### config.mk
export PLATFORM = asap7
export DESIGN_NAME = julia_engine
export DESIGN_NICKNAME = d
export VERILOG_FILES = /design/src/rtl/julia_engine.sv
export SDC_FILE = /design/constraint.sdc
export NUM_CORES = 2
export LEC_CHECK = 0
export ABC_AREA = 0
export BUFFER_PORTS_ARGS = -buffer_cell BUFx2_ASAP7_75t_R
export CAP_MARGIN = 5
export CORE_MARGIN = 2
export CORE_UTILIZATION = 65
export CORNER = WC
export DETAILED_ROUTE_END_ITERATION = 10
export PLACE_DENSITY = 0.84
export SLEW_MARGIN = 20
export SYNTH_ARGS = -nofsm -noshare
export SYNTH_HDL_FRONTEND = slang
export SYNTH_SLANG_ARGS = --single-unit
### constraint.sdc
# times in ps, capacitances in fF
create_clock -name clk -period 4550 [get_ports clk]
set_input_delay 1365 -clock clk [delete_from_list [all_inputs] [get_ports clk]]
set_output_delay 1365 -clock clk [all_outputs]
set_load 0.5 [all_outputs]
### src/rtl/julia_engine.sv
// julia_engine: one Julia-set pixel engine. It walks an interleaved subset of the
// frame (pixel indices ENGINE_ID, ENGINE_ID+NUM_ENGINES, ...). For each pixel it
// iterates z <- z^2 + c in Q4.12 and presents the escape count with its
// frame-buffer address until the memory controller frees it.
// Optional feature: define JULIA_STATS_EN to add the iter_total statistics output.
module julia_engine #(
  parameter int          ENGINE_ID   = 0,
  parameter int          NUM_ENGINES = 8,
  parameter int          WIDTH       = 640,
  parameter int          HEIGHT      = 480,
  parameter int          STEP        = 26,
  parameter int          MAX_ITER    = 255,
  parameter logic [31:0] FB_BASE     = 32'h0
) (
  input  logic               clk,
  input  logic               n_rst,
  input  logic               start,
  input  logic signed [15:0] c_re,
  input  logic signed [15:0] c_im,
  input  logic               free,
  output logic [31:0]        address,
  output logic [7:0]         pixel,
  output logic               done,
  output logic               busy,
  output logic               frame_done
`ifdef JULIA_STATS_EN
  ,
  output logic [31:0]        iter_total
`endif
);

  // Frame geometry and counter widths. Every counter is sized so that the
  // post-increment value (before wrap or end-of-frame test) never overflows.
  localparam int TOTAL = WIDTH * HEIGHT;
  localparam int IDX_W = $clog2(TOTAL + NUM_ENGINES + 1);
  localparam int X_W   = $clog2(2 * WIDTH + 1);
  localparam int Y_W   = $clog2(HEIGHT + 2);

  // First pixel of this engine, resolved at elaboration time.
  localparam logic [IDX_W-1:0] IDX_START = IDX_W'(ENGINE_ID);
  localparam logic [X_W-1:0]   X_START   = X_W'(ENGINE_ID % WIDTH);
  localparam logic [Y_W-1:0]   Y_START   = Y_W'(ENGINE_ID / WIDTH);
  localparam bit               START_OOR = (ENGINE_ID >= TOTAL);

  localparam logic [IDX_W-1:0] IDX_TOTAL = IDX_W'(TOTAL);
  localparam logic [IDX_W-1:0] IDX_INC   = IDX_W'(NUM_ENGINES);
  localparam logic [X_W-1:0]   X_INC     = X_W'(NUM_ENGINES);
  localparam logic [X_W-1:0]   X_WRAP    = X_W'(WIDTH);
  localparam logic [7:0]       MAX_CNT   = 8'(MAX_ITER);

  // Escape threshold: |z|^2 = 4.0 in Q8.24.
  localparam logic [31:0] MAG_LIMIT = 32'h0400_0000;

  typedef enum logic [2:0] {
    IDLE = 3'd0,
    INIT = 3'd1,
    ITER = 3'd2,
    HOLD = 3'd3,
    NEXT = 3'd4
  } state_t;

  state_t             state_q, state_d;
  logic [IDX_W-1:0]   idx_q, idx_d;
  logic [X_W-1:0]     x_q, x_d;
  logic [Y_W-1:0]     y_q, y_d;
  logic signed [15:0] zr_q, zr_d;
  logic signed [15:0] zi_q, zi_d;
  logic signed [15:0] cre_q, cre_d;
  logic signed [15:0] cim_q, cim_d;
  logic [7:0]         count_q, count_d;
  logic [7:0]         pixel_q, pixel_d;
  logic               fd_idle_q, fd_idle_d;
  logic               iter_step;

  // Iteration datapath (Q8.24 products of Q4.12 operands).
  logic signed [31:0] zr_sq, zi_sq, zr_zi, sq_diff;
  logic [31:0]        mag;
  logic               escape;
  logic signed [15:0] zr_next, zi_next;

  // Both squares are non-negative and at most 2^30 each, so the sum is
  // computed unsigned and cannot wrap.
  assign zr_sq   = 32'(zr_q) * 32'(zr_q);
  assign zi_sq   = 32'(zi_q) * 32'(zi_q);
  assign zr_zi   = 32'(zr_q) * 32'(zi_q);
  assign sq_diff = zr_sq - zi_sq;
  assign mag     = $unsigned(zr_sq) + $unsigned(zi_sq);
  assign escape  = (mag > MAG_LIMIT) || (count_q == MAX_CNT);

  // Bits [27:12] of the Q8.24 result back to Q4.12; the doubled cross
  // product is taken as bits [26:11] of zr*zi to avoid a 33-bit product.
  assign zr_next = 16'(sq_diff >>> 12) + cre_q;
  assign zi_next = 16'(zr_zi >>> 11) + cim_q;

  // Starting point of the current pixel in the complex plane.
  logic signed [31:0] x_off, y_off, zr_init_full, zi_init_full;
  assign x_off        = $signed({{(32-X_W){1'b0}}, x_q}) - 32'(WIDTH / 2);
  assign y_off        = $signed({{(32-Y_W){1'b0}}, y_q}) - 32'(HEIGHT / 2);
  assign zr_init_full = x_off * 32'(STEP);
  assign zi_init_full = y_off * 32'(STEP);

  // Raster advance for the NEXT state.
  logic [IDX_W-1:0] idx_sum;
  logic [X_W-1:0]   x_sum;
  logic             last_pixel;
  assign idx_sum    = idx_q + IDX_INC;
  assign x_sum      = x_q + X_INC;
  assign last_pixel = (idx_sum >= IDX_TOTAL);

  // Next-state logic for the FSM and all datapath registers.
  always_comb begin
    state_d    = state_q;
    idx_d      = idx_q;
    x_d        = x_q;
    y_d        = y_q;
    zr_d       = zr_q;
    zi_d       = zi_q;
    cre_d      = cre_q;
    cim_d      = cim_q;
    count_d    = count_q;
    pixel_d    = pixel_q;
    fd_idle_d  = 1'b0;
    iter_step  = 1'b0;
    frame_done = fd_idle_q;

    case (state_q)
      IDLE: begin
        if (start) begin
          if (START_OOR) begin
            // No pixel belongs to this engine: finish the frame at once.
            fd_idle_d = 1'b1;
          end else begin
            cre_d   = c_re;
            cim_d   = c_im;
            idx_d   = IDX_START;
            x_d     = X_START;
            y_d     = Y_START;
            state_d = INIT;
          end
        end
      end

      INIT: begin
        zr_d    = 16'(zr_init_full);
        zi_d    = 16'(zi_init_full);
        count_d = 8'd0;
        state_d = ITER;
      end

      ITER: begin
        if (escape) begin
          pixel_d = count_q;
          state_d = HOLD;
        end else begin
          zr_d      = zr_next;
          zi_d      = zi_next;
          count_d   = count_q + 8'd1;
          iter_step = 1'b1;
        end
      end

      HOLD: begin
        if (free) begin
          state_d = NEXT;
        end
      end

      NEXT: begin
        idx_d = idx_sum;
        if (x_sum >= X_WRAP) begin
          x_d = x_sum - X_WRAP;
          y_d = y_q + Y_W'(1);
        end else begin
          x_d = x_sum;
        end
        if (last_pixel) begin
          frame_done = 1'b1;
          state_d    = IDLE;
        end else begin
          state_d = INIT;
        end
      end

      default: begin
        state_d = IDLE;
      end
    endcase
  end

  // State and datapath registers, cleared immediately by the asynchronous reset.
  always_ff @(posedge clk or negedge n_rst) begin
    if (!n_rst) begin
      state_q   <= IDLE;
      idx_q     <= '0;
      x_q       <= '0;
      y_q       <= '0;
      zr_q      <= '0;
      zi_q      <= '0;
      cre_q     <= '0;
      cim_q     <= '0;
      count_q   <= '0;
      pixel_q   <= '0;
      fd_idle_q <= 1'b0;
    end else begin
      state_q   <= state_d;
      idx_q     <= idx_d;
      x_q       <= x_d;
      y_q       <= y_d;
      zr_q      <= zr_d;
      zi_q      <= zi_d;
      cre_q     <= cre_d;
      cim_q     <= cim_d;
      count_q   <= count_d;
      pixel_q   <= pixel_d;
      fd_idle_q <= fd_idle_d;
    end
  end

  // Address is only driven while the pixel is on offer, so it reads 0 in
  // reset and between pixels rather than leaking FB_BASE.
  assign done    = (state_q == HOLD);
  assign busy    = (state_q != IDLE);
  assign address = done ? (FB_BASE + 32'(idx_q)) : 32'h0;
  assign pixel   = pixel_q;

`ifdef JULIA_STATS_EN
  logic [31:0] iter_total_q;

  // Counts non-escaping iterations of the frame; cleared by a start taken in IDLE.
  always_ff @(posedge clk or negedge n_rst) begin
    if (!n_rst) begin
      iter_total_q <= 32'h0;
    end else if ((state_q == IDLE) && start) begin
      iter_total_q <= 32'h0;
    end else if (iter_step) begin
      iter_total_q <= iter_total_q + 32'h1;
    end
  end

  assign iter_total = iter_total_q;
`endif

endmodule

### asap7_excerpts/config.mk
# Excerpt of asap7/config.mk
# The design's config.mk overrides what is set with ?=.
export DONT_USE_CELLS          = *x1p*_ASAP7* *xp*_ASAP7*
export DONT_USE_CELLS          += SDF* ICG*
export IO_PLACER_H             ?= M4
export IO_PLACER_V             ?= M5
export PLACE_DENSITY ?= 0.60
export MIN_ROUTING_LAYER       ?= M2
export MIN_CLK_ROUTING_LAYER   ?= M4
export MAX_ROUTING_LAYER       ?= M7
### asap7_excerpts/tech.lef
# Excerpt of asap7/lef/asap7_tech_1x_201209.lef
LAYER M1
  TYPE ROUTING ;
  DIRECTION VERTICAL ;
  PITCH 0.036 ;
  WIDTH 0.018 ;
END M1
LAYER M2
  TYPE ROUTING ;
  DIRECTION HORIZONTAL ;
  WIDTH 0.018 ;
  PITCH 0.045 0.036 ;
END M2
LAYER M3
  TYPE ROUTING ;
  DIRECTION VERTICAL ;
  PITCH 0.036 ;
  WIDTH 0.018 ;
END M3
LAYER M4
  TYPE ROUTING ;
  DIRECTION HORIZONTAL ;
  PITCH 0.048 ;
  WIDTH 0.024 ;
END M4
LAYER M5
  TYPE ROUTING ;
  DIRECTION VERTICAL ;
  PITCH 0.048 ;
  WIDTH 0.024 ;
END M5
LAYER M6
  TYPE ROUTING ;
  DIRECTION HORIZONTAL ;
  PITCH 0.064 ;
  WIDTH 0.032 ;
END M6
LAYER M7
  TYPE ROUTING ;
  DIRECTION VERTICAL ;
  PITCH 0.064 ;
  WIDTH 0.032 ;
  TYPE ROUTING ;
  DIRECTION VERTICAL ;
END M7
# Excerpt of asap7/lef/asap7sc7p5t_28_R_1x_220121a.lef
SITE asap7sc7p5t
  CLASS CORE ;
  SIZE 0.054 BY 0.270 ;
END asap7sc7p5t
### asap7_excerpts/setRC.tcl
# Excerpt of asap7/setRC.tcl
# kohm/um and fF/um, for estimates until the routed wires are extracted.
set_layer_rc -layer M2 -resistance 4.62311E-02 -capacitance 1.84542E-01
set_layer_rc -layer M3 -resistance 3.63251E-02 -capacitance 1.53955E-01
set_layer_rc -layer M4 -resistance 2.03083E-02 -capacitance 1.89434E-01
set_layer_rc -layer M5 -resistance 1.93005E-02 -capacitance 1.71593E-01
set_layer_rc -layer M6 -resistance 1.18619E-02 -capacitance 1.76146E-01
set_layer_rc -layer M7 -resistance 1.25311E-02 -capacitance 1.47030E-01
set_wire_rc -signal -resistance 3.23151E-02 -capacitance 1.73323E-01
set_wire_rc -clock -resistance 5.13971E-02 -capacitance 1.44549E-01
### asap7_excerpts/cells.lib
/* Parts of the Liberty data used for synthesis and timing (excerpt, values as in the source). It
   holds, for a selection of cell families, the type with the most instances after synthesis. Some
   cells of the worst setup path after synthesis are included. Delay tables are given for some arcs
   of that path, cut to the rows and columns near its slews and loads. Of an arc's conditions, only
   those that set its delay on the path are kept. Units and nominal conditions, the same in each
   file, are given once. Everything else is left out. */
/* asap7/lib/NLDM/asap7sc7p5t_AO_RVT_SS_nldm_211120.lib.gz */
library (asap7sc7p5t_AO_RVT_SS_nldm_211120) {
  delay_model : table_lookup;
  capacitive_load_unit (1,ff);
  leakage_power_unit : "1pW";
  time_unit : "1ps";
  voltage_unit : "1V";
  nom_temperature : 100;
  nom_voltage : 0.63;
  operating_conditions (PVT_0P63V_100C) {
    process : 1;
    temperature : 100;
    voltage : 0.63;
  }
  lu_table_template (delay_template_7x7_x1) {
    variable_1 : input_net_transition;
    variable_2 : total_output_net_capacitance;
  }
  cell (AO21x1_ASAP7_75t_R) {
    area : 0.08748;
    pin (Y) {
      direction : output;
      function : "(A1 * A2) + (B)";
      max_capacitance : 46.08;
      timing () {
        related_pin : "B";
        timing_sense : positive_unate;
        timing_type : combinational;
        when : "(!A1 * A2)";
        cell_fall (delay_template_7x7_x1) {
          index_1 ("10, 20");
          index_2 ("0.72, 1.44");
          values ( \
            "32.5565, 37.1781", \
            "34.9007, 39.5338" \
          );
        }
      }
    }
    pin (A1) {
      direction : input;
      capacitance : 0.514506;
    }
    pin (A2) {
      direction : input;
      capacitance : 0.528252;
    }
    pin (B) {
      direction : input;
      capacitance : 0.529141;
    }
  }
}
/* asap7/lib/NLDM/asap7sc7p5t_INVBUF_RVT_SS_nldm_220122.lib.gz */
library (asap7sc7p5t_INVBUF_RVT_SS_nldm_211120) {
  lu_table_template (delay_template_7x7_x1) {
    variable_1 : input_net_transition;
    variable_2 : total_output_net_capacitance;
  }
  cell (BUFx2_ASAP7_75t_R) {
    area : 0.0729;
    leakage_power () {
      value : 1885.9;
    }
    pin (Y) {
      direction : output;
      function : "A";
      max_capacitance : 92.16;
    }
    pin (A) {
      direction : input;
      capacitance : 0.5065;
    }
  }
  cell (BUFx3_ASAP7_75t_R) {
    area : 0.08748;
    pin (Y) {
      direction : output;
      function : "A";
      max_capacitance : 92.16;
      timing () {
        related_pin : "A";
        timing_sense : positive_unate;
        timing_type : combinational;
        cell_fall (delay_template_7x7_x1) {
          index_1 ("20, 40");
          index_2 ("2.88, 5.76, 11.52");
          values ( \
            "33.4763, 39.1304, 49.1311", \
            "40.4033, 46.0787, 56.0753" \
          );
        }
      }
    }
    pin (A) {
      direction : input;
      capacitance : 0.587707;
    }
  }
  cell (INVx1_ASAP7_75t_R) {
    area : 0.04374;
    leakage_power () {
      value : 707.158;
    }
    pin (Y) {
      direction : output;
      function : "!A";
      max_capacitance : 46.08;
    }
    pin (A) {
      direction : input;
      capacitance : 0.578766;
    }
  }
}
/* asap7/lib/NLDM/asap7sc7p5t_OA_RVT_SS_nldm_211120.lib.gz */
library (asap7sc7p5t_OA_RVT_SS_nldm_211120) {
  lu_table_template (delay_template_7x7_x1) {
    variable_1 : input_net_transition;
    variable_2 : total_output_net_capacitance;
  }
  cell (OA221x2_ASAP7_75t_R) {
    area : 0.23328;
    pin (Y) {
      direction : output;
      function : "(A1 * B1 * C) + (A1 * B2 * C) + (A2 * B1 * C) + (A2 * B2 * C)";
      max_capacitance : 92.16;
      timing () {
        related_pin : "B2";
        timing_sense : positive_unate;
        timing_type : combinational;
        when : "(A1 * !A2 * !B1 * C)";
        cell_rise (delay_template_7x7_x1) {
          index_1 ("20, 40");
          index_2 ("1.44, 2.88");
          values ( \
            "34.5508, 40.3799", \
            "39.3471, 45.1889" \
          );
        }
      }
    }
    pin (A1) {
      direction : input;
      capacitance : 0.803396;
    }
    pin (A2) {
      direction : input;
      capacitance : 0.862698;
    }
    pin (B1) {
      direction : input;
      capacitance : 0.78509;
    }
    pin (B2) {
      direction : input;
      capacitance : 0.84716;
    }
    pin (C) {
      direction : input;
      capacitance : 0.839372;
    }
  }
}
/* asap7/lib/NLDM/asap7sc7p5t_SEQ_RVT_SS_nldm_220123.lib */
library (asap7sc7p5t_SEQ_RVT_SS_nldm_220123) {
  lu_table_template (delay_template_7x7) {
    variable_1 : input_net_transition;
    variable_2 : total_output_net_capacitance;
  }
  cell (DFFASRHQNx1_ASAP7_75t_R) {
    area : 0.37908;
    pin (QN) {
      direction : output;
      function : "IQN";
      max_capacitance : 46.08;
      timing () {
        related_pin : "CLK";
        timing_sense : non_unate;
        timing_type : rising_edge;
        cell_fall (delay_template_7x7) {
          index_1 ("5, 10");
          index_2 ("0.72, 1.44, 2.88");
          values ( \
            "80.3453, 89.6984, 103.894", \
            "82.1774, 91.5516, 105.75" \
          );
        }
      }
    }
    pin (CLK) {
      direction : input;
      capacitance : 0.433982;
    }
    pin (D) {
      direction : input;
      capacitance : 0.527811;
    }
    pin (RESETN) {
      direction : input;
      capacitance : 0.704025;
    }
    pin (SETN) {
      direction : input;
      capacitance : 1.02641;
    }
    ff (IQN,IQNN) {
      clear : "!SETN";
      clocked_on : "CLK";
      next_state : "!D";
      preset : "!RESETN";
    }
  }
}
/* asap7/lib/NLDM/asap7sc7p5t_SIMPLE_RVT_SS_nldm_211120.lib.gz */
library (asap7sc7p5t_SIMPLE_RVT_SS_nldm_211120) {
  lu_table_template (delay_template_7x7_x1) {
    variable_1 : input_net_transition;
    variable_2 : total_output_net_capacitance;
  }
  cell (AND5x1_ASAP7_75t_R) {
    area : 0.11664;
    pin (Y) {
      direction : output;
      function : "(A * B * C * D * E)";
      max_capacitance : 368.64;
      timing () {
        related_pin : "C";
        timing_sense : positive_unate;
        timing_type : combinational;
        cell_rise (delay_template_7x7_x1) {
          index_1 ("10, 20, 40");
          index_2 ("5.76, 11.52, 23.04");
          values ( \
            "90.6882, 128.454, 202.376", \
            "92.8636, 130.635, 204.557", \
            "96.7842, 134.551, 208.469" \
          );
        }
      }
    }
    pin (A) {
      direction : input;
      capacitance : 0.481024;
    }
    pin (B) {
      direction : input;
      capacitance : 0.433086;
    }
    pin (C) {
      direction : input;
      capacitance : 0.431762;
    }
    pin (D) {
      direction : input;
      capacitance : 0.431474;
    }
    pin (E) {
      direction : input;
      capacitance : 0.469494;
    }
  }
  cell (FAx1_ASAP7_75t_R) {
    area : 0.20412;
    leakage_power () {
      value : 2874.07;
    }
    pin (CON) {
      direction : output;
      function : "(!A * !B) + (!A * !CI) + (!B * !CI)";
      max_capacitance : 46.08;
    }
    pin (SN) {
      direction : output;
      function : "(A * B * !CI) + (A * !B * CI) + (!A * B * CI) + (!A * !B * !CI)";
      max_capacitance : 46.08;
    }
    pin (A) {
      direction : input;
      capacitance : 1.68142;
    }
    pin (B) {
      direction : input;
      capacitance : 1.83977;
    }
    pin (CI) {
      direction : input;
      capacitance : 1.3961;
    }
  }
  cell (NAND2x1_ASAP7_75t_R) {
    area : 0.08748;
    pin (Y) {
      direction : output;
      function : "(!A) + (!B)";
      max_capacitance : 46.08;
      timing () {
        related_pin : "A";
        timing_sense : negative_unate;
        timing_type : combinational;
        cell_fall (delay_template_7x7_x1) {
          index_1 ("40, 80");
          index_2 ("1.44, 2.88, 5.76");
          values ( \
            "22.4295, 29.7093, 42.6", \
            "28.7459, 37.6811, 52.6073" \
          );
        }
      }
    }
    pin (A) {
      direction : input;
      capacitance : 0.924899;
    }
    pin (B) {
      direction : input;
      capacitance : 0.924444;
    }
  }
  cell (NOR2x1_ASAP7_75t_R) {
    area : 0.08748;
    leakage_power () {
      value : 1352.53;
    }
    pin (Y) {
      direction : output;
      function : "(!A * !B)";
      max_capacitance : 46.08;
      timing () {
        related_pin : "A";
        timing_sense : negative_unate;
        timing_type : combinational;
        cell_rise (delay_template_7x7_x1) {
          index_1 ("20, 40, 80, 160");
          index_2 ("1.44, 2.88, 5.76");
          values ( \
            "23.1218, 32.4145, 50.7577", \
            "27.9085, 37.6717, 56.067", \
            "33.9783, 45.6601, 66.0198", \
            "40.9986, 56.349, 81.5461" \
          );
        }
      }
    }
    pin (A) {
      direction : input;
      capacitance : 0.940205;
    }
    pin (B) {
      direction : input;
      capacitance : 0.955654;
    }
  }
  cell (XNOR2x2_ASAP7_75t_R) {
    area : 0.16038;
    leakage_power () {
      value : 3279.96;
    }
    pin (Y) {
      direction : output;
      function : "(A * B) + (!A * !B)";
      max_capacitance : 92.16;
    }
    pin (A) {
      direction : input;
      capacitance : 0.902191;
    }
    pin (B) {
      direction : input;
      capacitance : 0.858791;
    }
  }
}
-- Use of the excerpt's cells after synthesis
- instances and area (cell type ; number ; area (µm²)):
    INVx1 ; 875 ; 38.272
    NOR2x1 ; 563 ; 49.251
    XNOR2x2 ; 539 ; 86.445
    FAx1 ; 498 ; 101.652
    BUFx2 ; 266 ; 19.391
    AO21x1 ; 197 ; 17.234
    NAND2x1 ; 127 ; 11.110
    DFFASRHQNx1 ; 116 ; 43.973
    AND5x1 ; 13 ; 1.516
    BUFx3 ; 3 ; 0.262
    OA221x2 ; 1 ; 0.233
    other types (37) ; 1517 ; 178.313
    all cells ; 4715 ; 547.654

-- Slew, load and delay along the worst setup path after synthesis
OpenSTA, ideal clock, no wires.
- path type: register to register
- clock arrival at the launching flip-flop: 0.0 ps
- arcs (cell type ; arc ; transitions ; input transition (ps) ; load (fF) ; arc delay (ps)):
    DFFASRHQNx1 ; CLK to QN ; rise to fall ; 0.0 ; 0.59 ; 76.8
    BUFx3 ; A to Y ; fall to fall ; 33.2 ; 5.79 ; 43.8
    BUFx2 ; A to Y ; fall to fall ; 26.8 ; 8.39 ; 54.5
    BUFx2 ; A to Y ; fall to fall ; 48.2 ; 6.68 ; 57.2
    BUFx2 ; A to Y ; fall to fall ; 40.5 ; 8.62 ; 59.8
    NOR2x1 ; A to Y ; fall to rise ; 49.5 ; 4.57 ; 50.6
    XNOR2x2 ; B to Y ; rise to fall ; 73.7 ; 0.92 ; 65.9
    NAND2x1 ; B to Y ; fall to rise ; 16.9 ; 1.68 ; 22.9
    FAx1 ; A to SN ; rise to rise ; 43.1 ; 3.37 ; 135.0
    INVx1 ; A to Y ; rise to fall ; 166.6 ; 1.02 ; 38.0
    AND4x1 ; D to Y ; fall to fall ; 44.1 ; 0.53 ; 35.4
    AO21x1 ; B to Y ; fall to fall ; 11.9 ; 0.53 ; 31.8
    [18 not listed] ; n/a ; n/a ; n/a ; n/a ; n/a
    OR2x2 ; B to Y ; fall to fall ; 22.1 ; 1.93 ; 41.2
    XNOR2x2 ; A to Y ; fall to rise ; 20.1 ; 0.43 ; 43.7
    AND5x1 ; C to Y ; rise to rise ; 13.1 ; 0.47 ; 56.7
    AND5x1 ; E to Y ; rise to rise ; 22.0 ; 0.47 ; 60.5
    AND5x1 ; E to Y ; rise to rise ; 22.0 ; 0.85 ; 63.0
    OA221x2 ; B2 to Y ; rise to rise ; 27.2 ; 0.43 ; 32.2
    AND5x1 ; D to Y ; rise to rise ; 11.9 ; 1.02 ; 61.5
    BUFx2 ; A to Y ; rise to rise ; 29.6 ; 5.51 ; 47.3
    NAND2x1 ; A to Y ; rise to fall ; 44.7 ; 4.72 ; 39.0
    BUFx2 ; A to Y ; fall to fall ; 54.1 ; 6.00 ; 57.2
    OR4x1 ; D to Y ; fall to fall ; 37.4 ; 1.17 ; 66.4
    OAI21x1 ; B to Y ; fall to rise ; 28.1 ; 0.53 ; 13.9
- arrival: 2098.1 ps
- required time: 4511.5 ps
- slack: 2413.4 ps

==> results.py <==
metrics = {
    "placed_design": {
        "dp_hpwl_mm": 8.97,
        "detailed_place.area_um2": 551,
        "placement.io_buffers": 62,
        "place_congestion": 0.622,
    },
    "clocking": {
        "cts_resized": 0,
        "cts.sinks": 116,
        "cts_setup_buffers": 0,
        "htreeDepth": 4,
        "cts.reportedPaths.clkPinSlew_ps": 19,
        "root_buffer": "BUFx8",
        "numCtsBuffers": 17,
        "cts_buffer_depth": 2,
        "cts_tree": "done",
        "clk_latency_ps": 115,
        "cts_hold_buf": 0,
    },
    "routing": {
        "ant_nets": 0,
        "wl_m2_mm": 3.35,
        "route.detailed.drc": 0,
        "num_vias": 38100,
        "wl_m3_mm": 5.97,
        "viasPerCell": 7.62,
        "wl_m4_mm": 1.58,
        "drt_iter0_markers": 805,
        "routed_wl_mm": 11.1,
        "routedWlPerCell_um": 2.23,
        "dr.pass1.iters": 5,
    },
    "logic_synthesis": {
        "async_reset_ff_frac": 1.00,
        "yosysTopAreaCell": "FAx1",
        "avgSynthCellArea_um2": 0.116,
        "yosys-top-cells-count": "INVx1, NOR2x1, XNOR2x2, FAx1, BUFx2",
        "ys_ff_latch": 116,
        "yosysMostFrequentCell": "INVx1",
        "yosys-top-cells-area": "FAx1, XNOR2x2, NOR2x1, DFFASRHQNx1, INVx1",
        "yosysTopAreaCellShare": 0.186,
        "synth_cells": 4715,
        "synth_ff_type": "DFFASRHQNx1",
        "synth_cell_types": 48,
        "netlist_area_um2": 548,
        "yosysWarningCount": 1,
        "seq_area_frac_synth": 0.0803,
    },
    "timing": {
        "min_period_ps": 2364,
        "relSlewSlack": 0.185,
        "max_clock_freq_mhz": 423,
        "hold_viol_final": 0,
        "fin_worst_skew_ps": 11.1,
        "layout_worst_path_cycle_share": 0.520,
        "tns_ps": 0,
        "rsz0062_at_grt": "no",
        "tightest_slew_ps": 261,
        "drv_slew": 0,
        "finalSetupViolations": 0,
    },
    "setup_path": {
        "cp_max_fo": 25,
        "startpoint": "zr_q[3]",
        "worstSetupEndpoint": "zr_q[1]",
        "max_stage_delay_ps": 178,
        "r2r_slack_ps": 2186,
        "crit_arrival_ps": 2441,
        "critPathCaptureType": "flip-flop",
        "cp.required_ps": 4626,
        "crit_slowest_cell": "DFFASRHQNx1",
        "r2r-start": "zr_q[3]",
        "r2r_cells": 36,
        "r2r_end": "zr_q[1]",
        "start_kind": "flip-flop",
        "critPathKind": "flip-flop to flip-flop",
        "critPathMostFrequentCell": "FAx1",
    },
    "global_route": {
        "grt_max_degree": 61,
        "first_global_vias": 36200,
        "grt_pass1_wl_mm": 17.9,
        "grt_usage": 0.124,
        "overflow": 0,
    },
    "hold_path": {
        "worstHoldPathType": "flip-flop to flip-flop",
    },
    "final_layout": {
        "num_antenna_cells": 0,
        "fin_nets": 5254,
        "drive_gt1_frac": 0.365,
        "fin_area_um2": 559,
        "synthToLayoutAreaGrowth_pct": 2.01,
    },
    "floorplan": {
        "dieArea_mm2": 0.00109,
        "start_util": 0.661,
        "core_area_um2": 828,
        "die_w_um": 33.0,
        "fp-row-count": 106,
        "io_pins": 79,
        "die_y_um": 33.0,
    },
    "flow_run": {
        "max_cap_violations": 0,
    },
    "outcome": {
        "status": "finished, final reports clean",
    },
}
==> through the flow <==
| step | worst slack [ps] | util | hold WS, ps | std cells |
|---|---|---|---|---|
| after global placement | 2179 | 0.665 | 82.2 | 4957 |
| after floorplan | 2413 | - | 79.1 | 4846 |
| after global routing | 2093 | 0.674 | 86.9 | 4999 |
| final | 2186 | 0.674 | 83.7 | 4999 |
| after detailed placement | 2147 | 0.665 | 83.1 | 4961 |
| after CTS | 2139 | 0.674 | 82.9 | 4993 |
==> per-layer routing <==
layer / vias up / part of all wire / GRT usage
M1: 13500 / - / -
M2: 21600 / 0.30 / 0.273
M3: 2805 / 0.54 / 0.275
M4: 202 / 0.14 / 0.0308
M5: 0 / 0.021 / 0.0181
M6: 0 / 0 / 0
M7: - / 0 / 0
==> sequential cells by signal, indices dropped and copies added (netlist names) <==
name / cells
cim_q: 16
cre_q: 16
idx_q: 16
zi_q: 16
zr_q: 16
y_q: 9
count_q: 8
pixel: 8
x_q: 8
state_q: 3
==> cell usage in the layout, fill, tap and decap left out, types with 116 or more instances in the layout <==
cell / Yosys / routed
AND2x2: 203 / 203
AO21x1: 197 / 195
DFFASRHQNx1: 116 / 116
FAx1: 498 / 498
INVx1: 875 / 874
MAJx2: 228 / 228
NAND2x1: 127 / 127
NOR2x1: 563 / 563
OA21x2: 125 / 125
OR2x2: 152 / 152
TIEHIx1: 1 / 116
XNOR2x2: 539 / 539
XOR2x2: 181 / 181
==> critical path, delay by kind of cell, from the launching register on <==
family,cells,cell delay [ps]
simple gates,9,636
buf+inv,6,313
compound gates,8,369
fa+ha+maj,12,746
flops,1,178
xor+xnor,1,58
==> area by class of cell <==
type	count	area [µm²]
clock buffers	21	6.07
clock inverters	11	1.31
fillers	4211	270
inverters	876	38.4
multi-input cells	3447	445
flip-flops and latches	116	44.0
well taps	266	7.76
tie cells	133	5.82
repair buffers	129	10.4
==> worst min-delay path by stage <==
stage	endpoint	start	cells past startpoint
after floorplan	count_q[2]	count_q[2]	1
after global placement	count_q[2]	count_q[2]	1
after detailed placement	zi_q[11]	zi_q[11]	1
after CTS	zi_q[11]	zi_q[11]	1
after global routing	zi_q[1]	zi_q[1]	1
final	zi_q[11]	zi_q[11]	1
==> cells by family after synthesis <==
| group | count (synthesis) | share of synthesized area |
|---|---|---|
| compound gates | 638 | 0.138 |
| xor+xnor | 721 | 0.211 |
| fa+ha+maj | 726 | 0.240 |
| buf+inv | 1150 | 0.107 |
| flops | 116 | 0.0803 |
| other cells | 2 | 0.000160 |
| simple gates | 1362 | 0.223 |
Power is left out: the tool's default activity adds up to more than one toggle a clock period on the data nets, which glitch-free logic cannot reach.
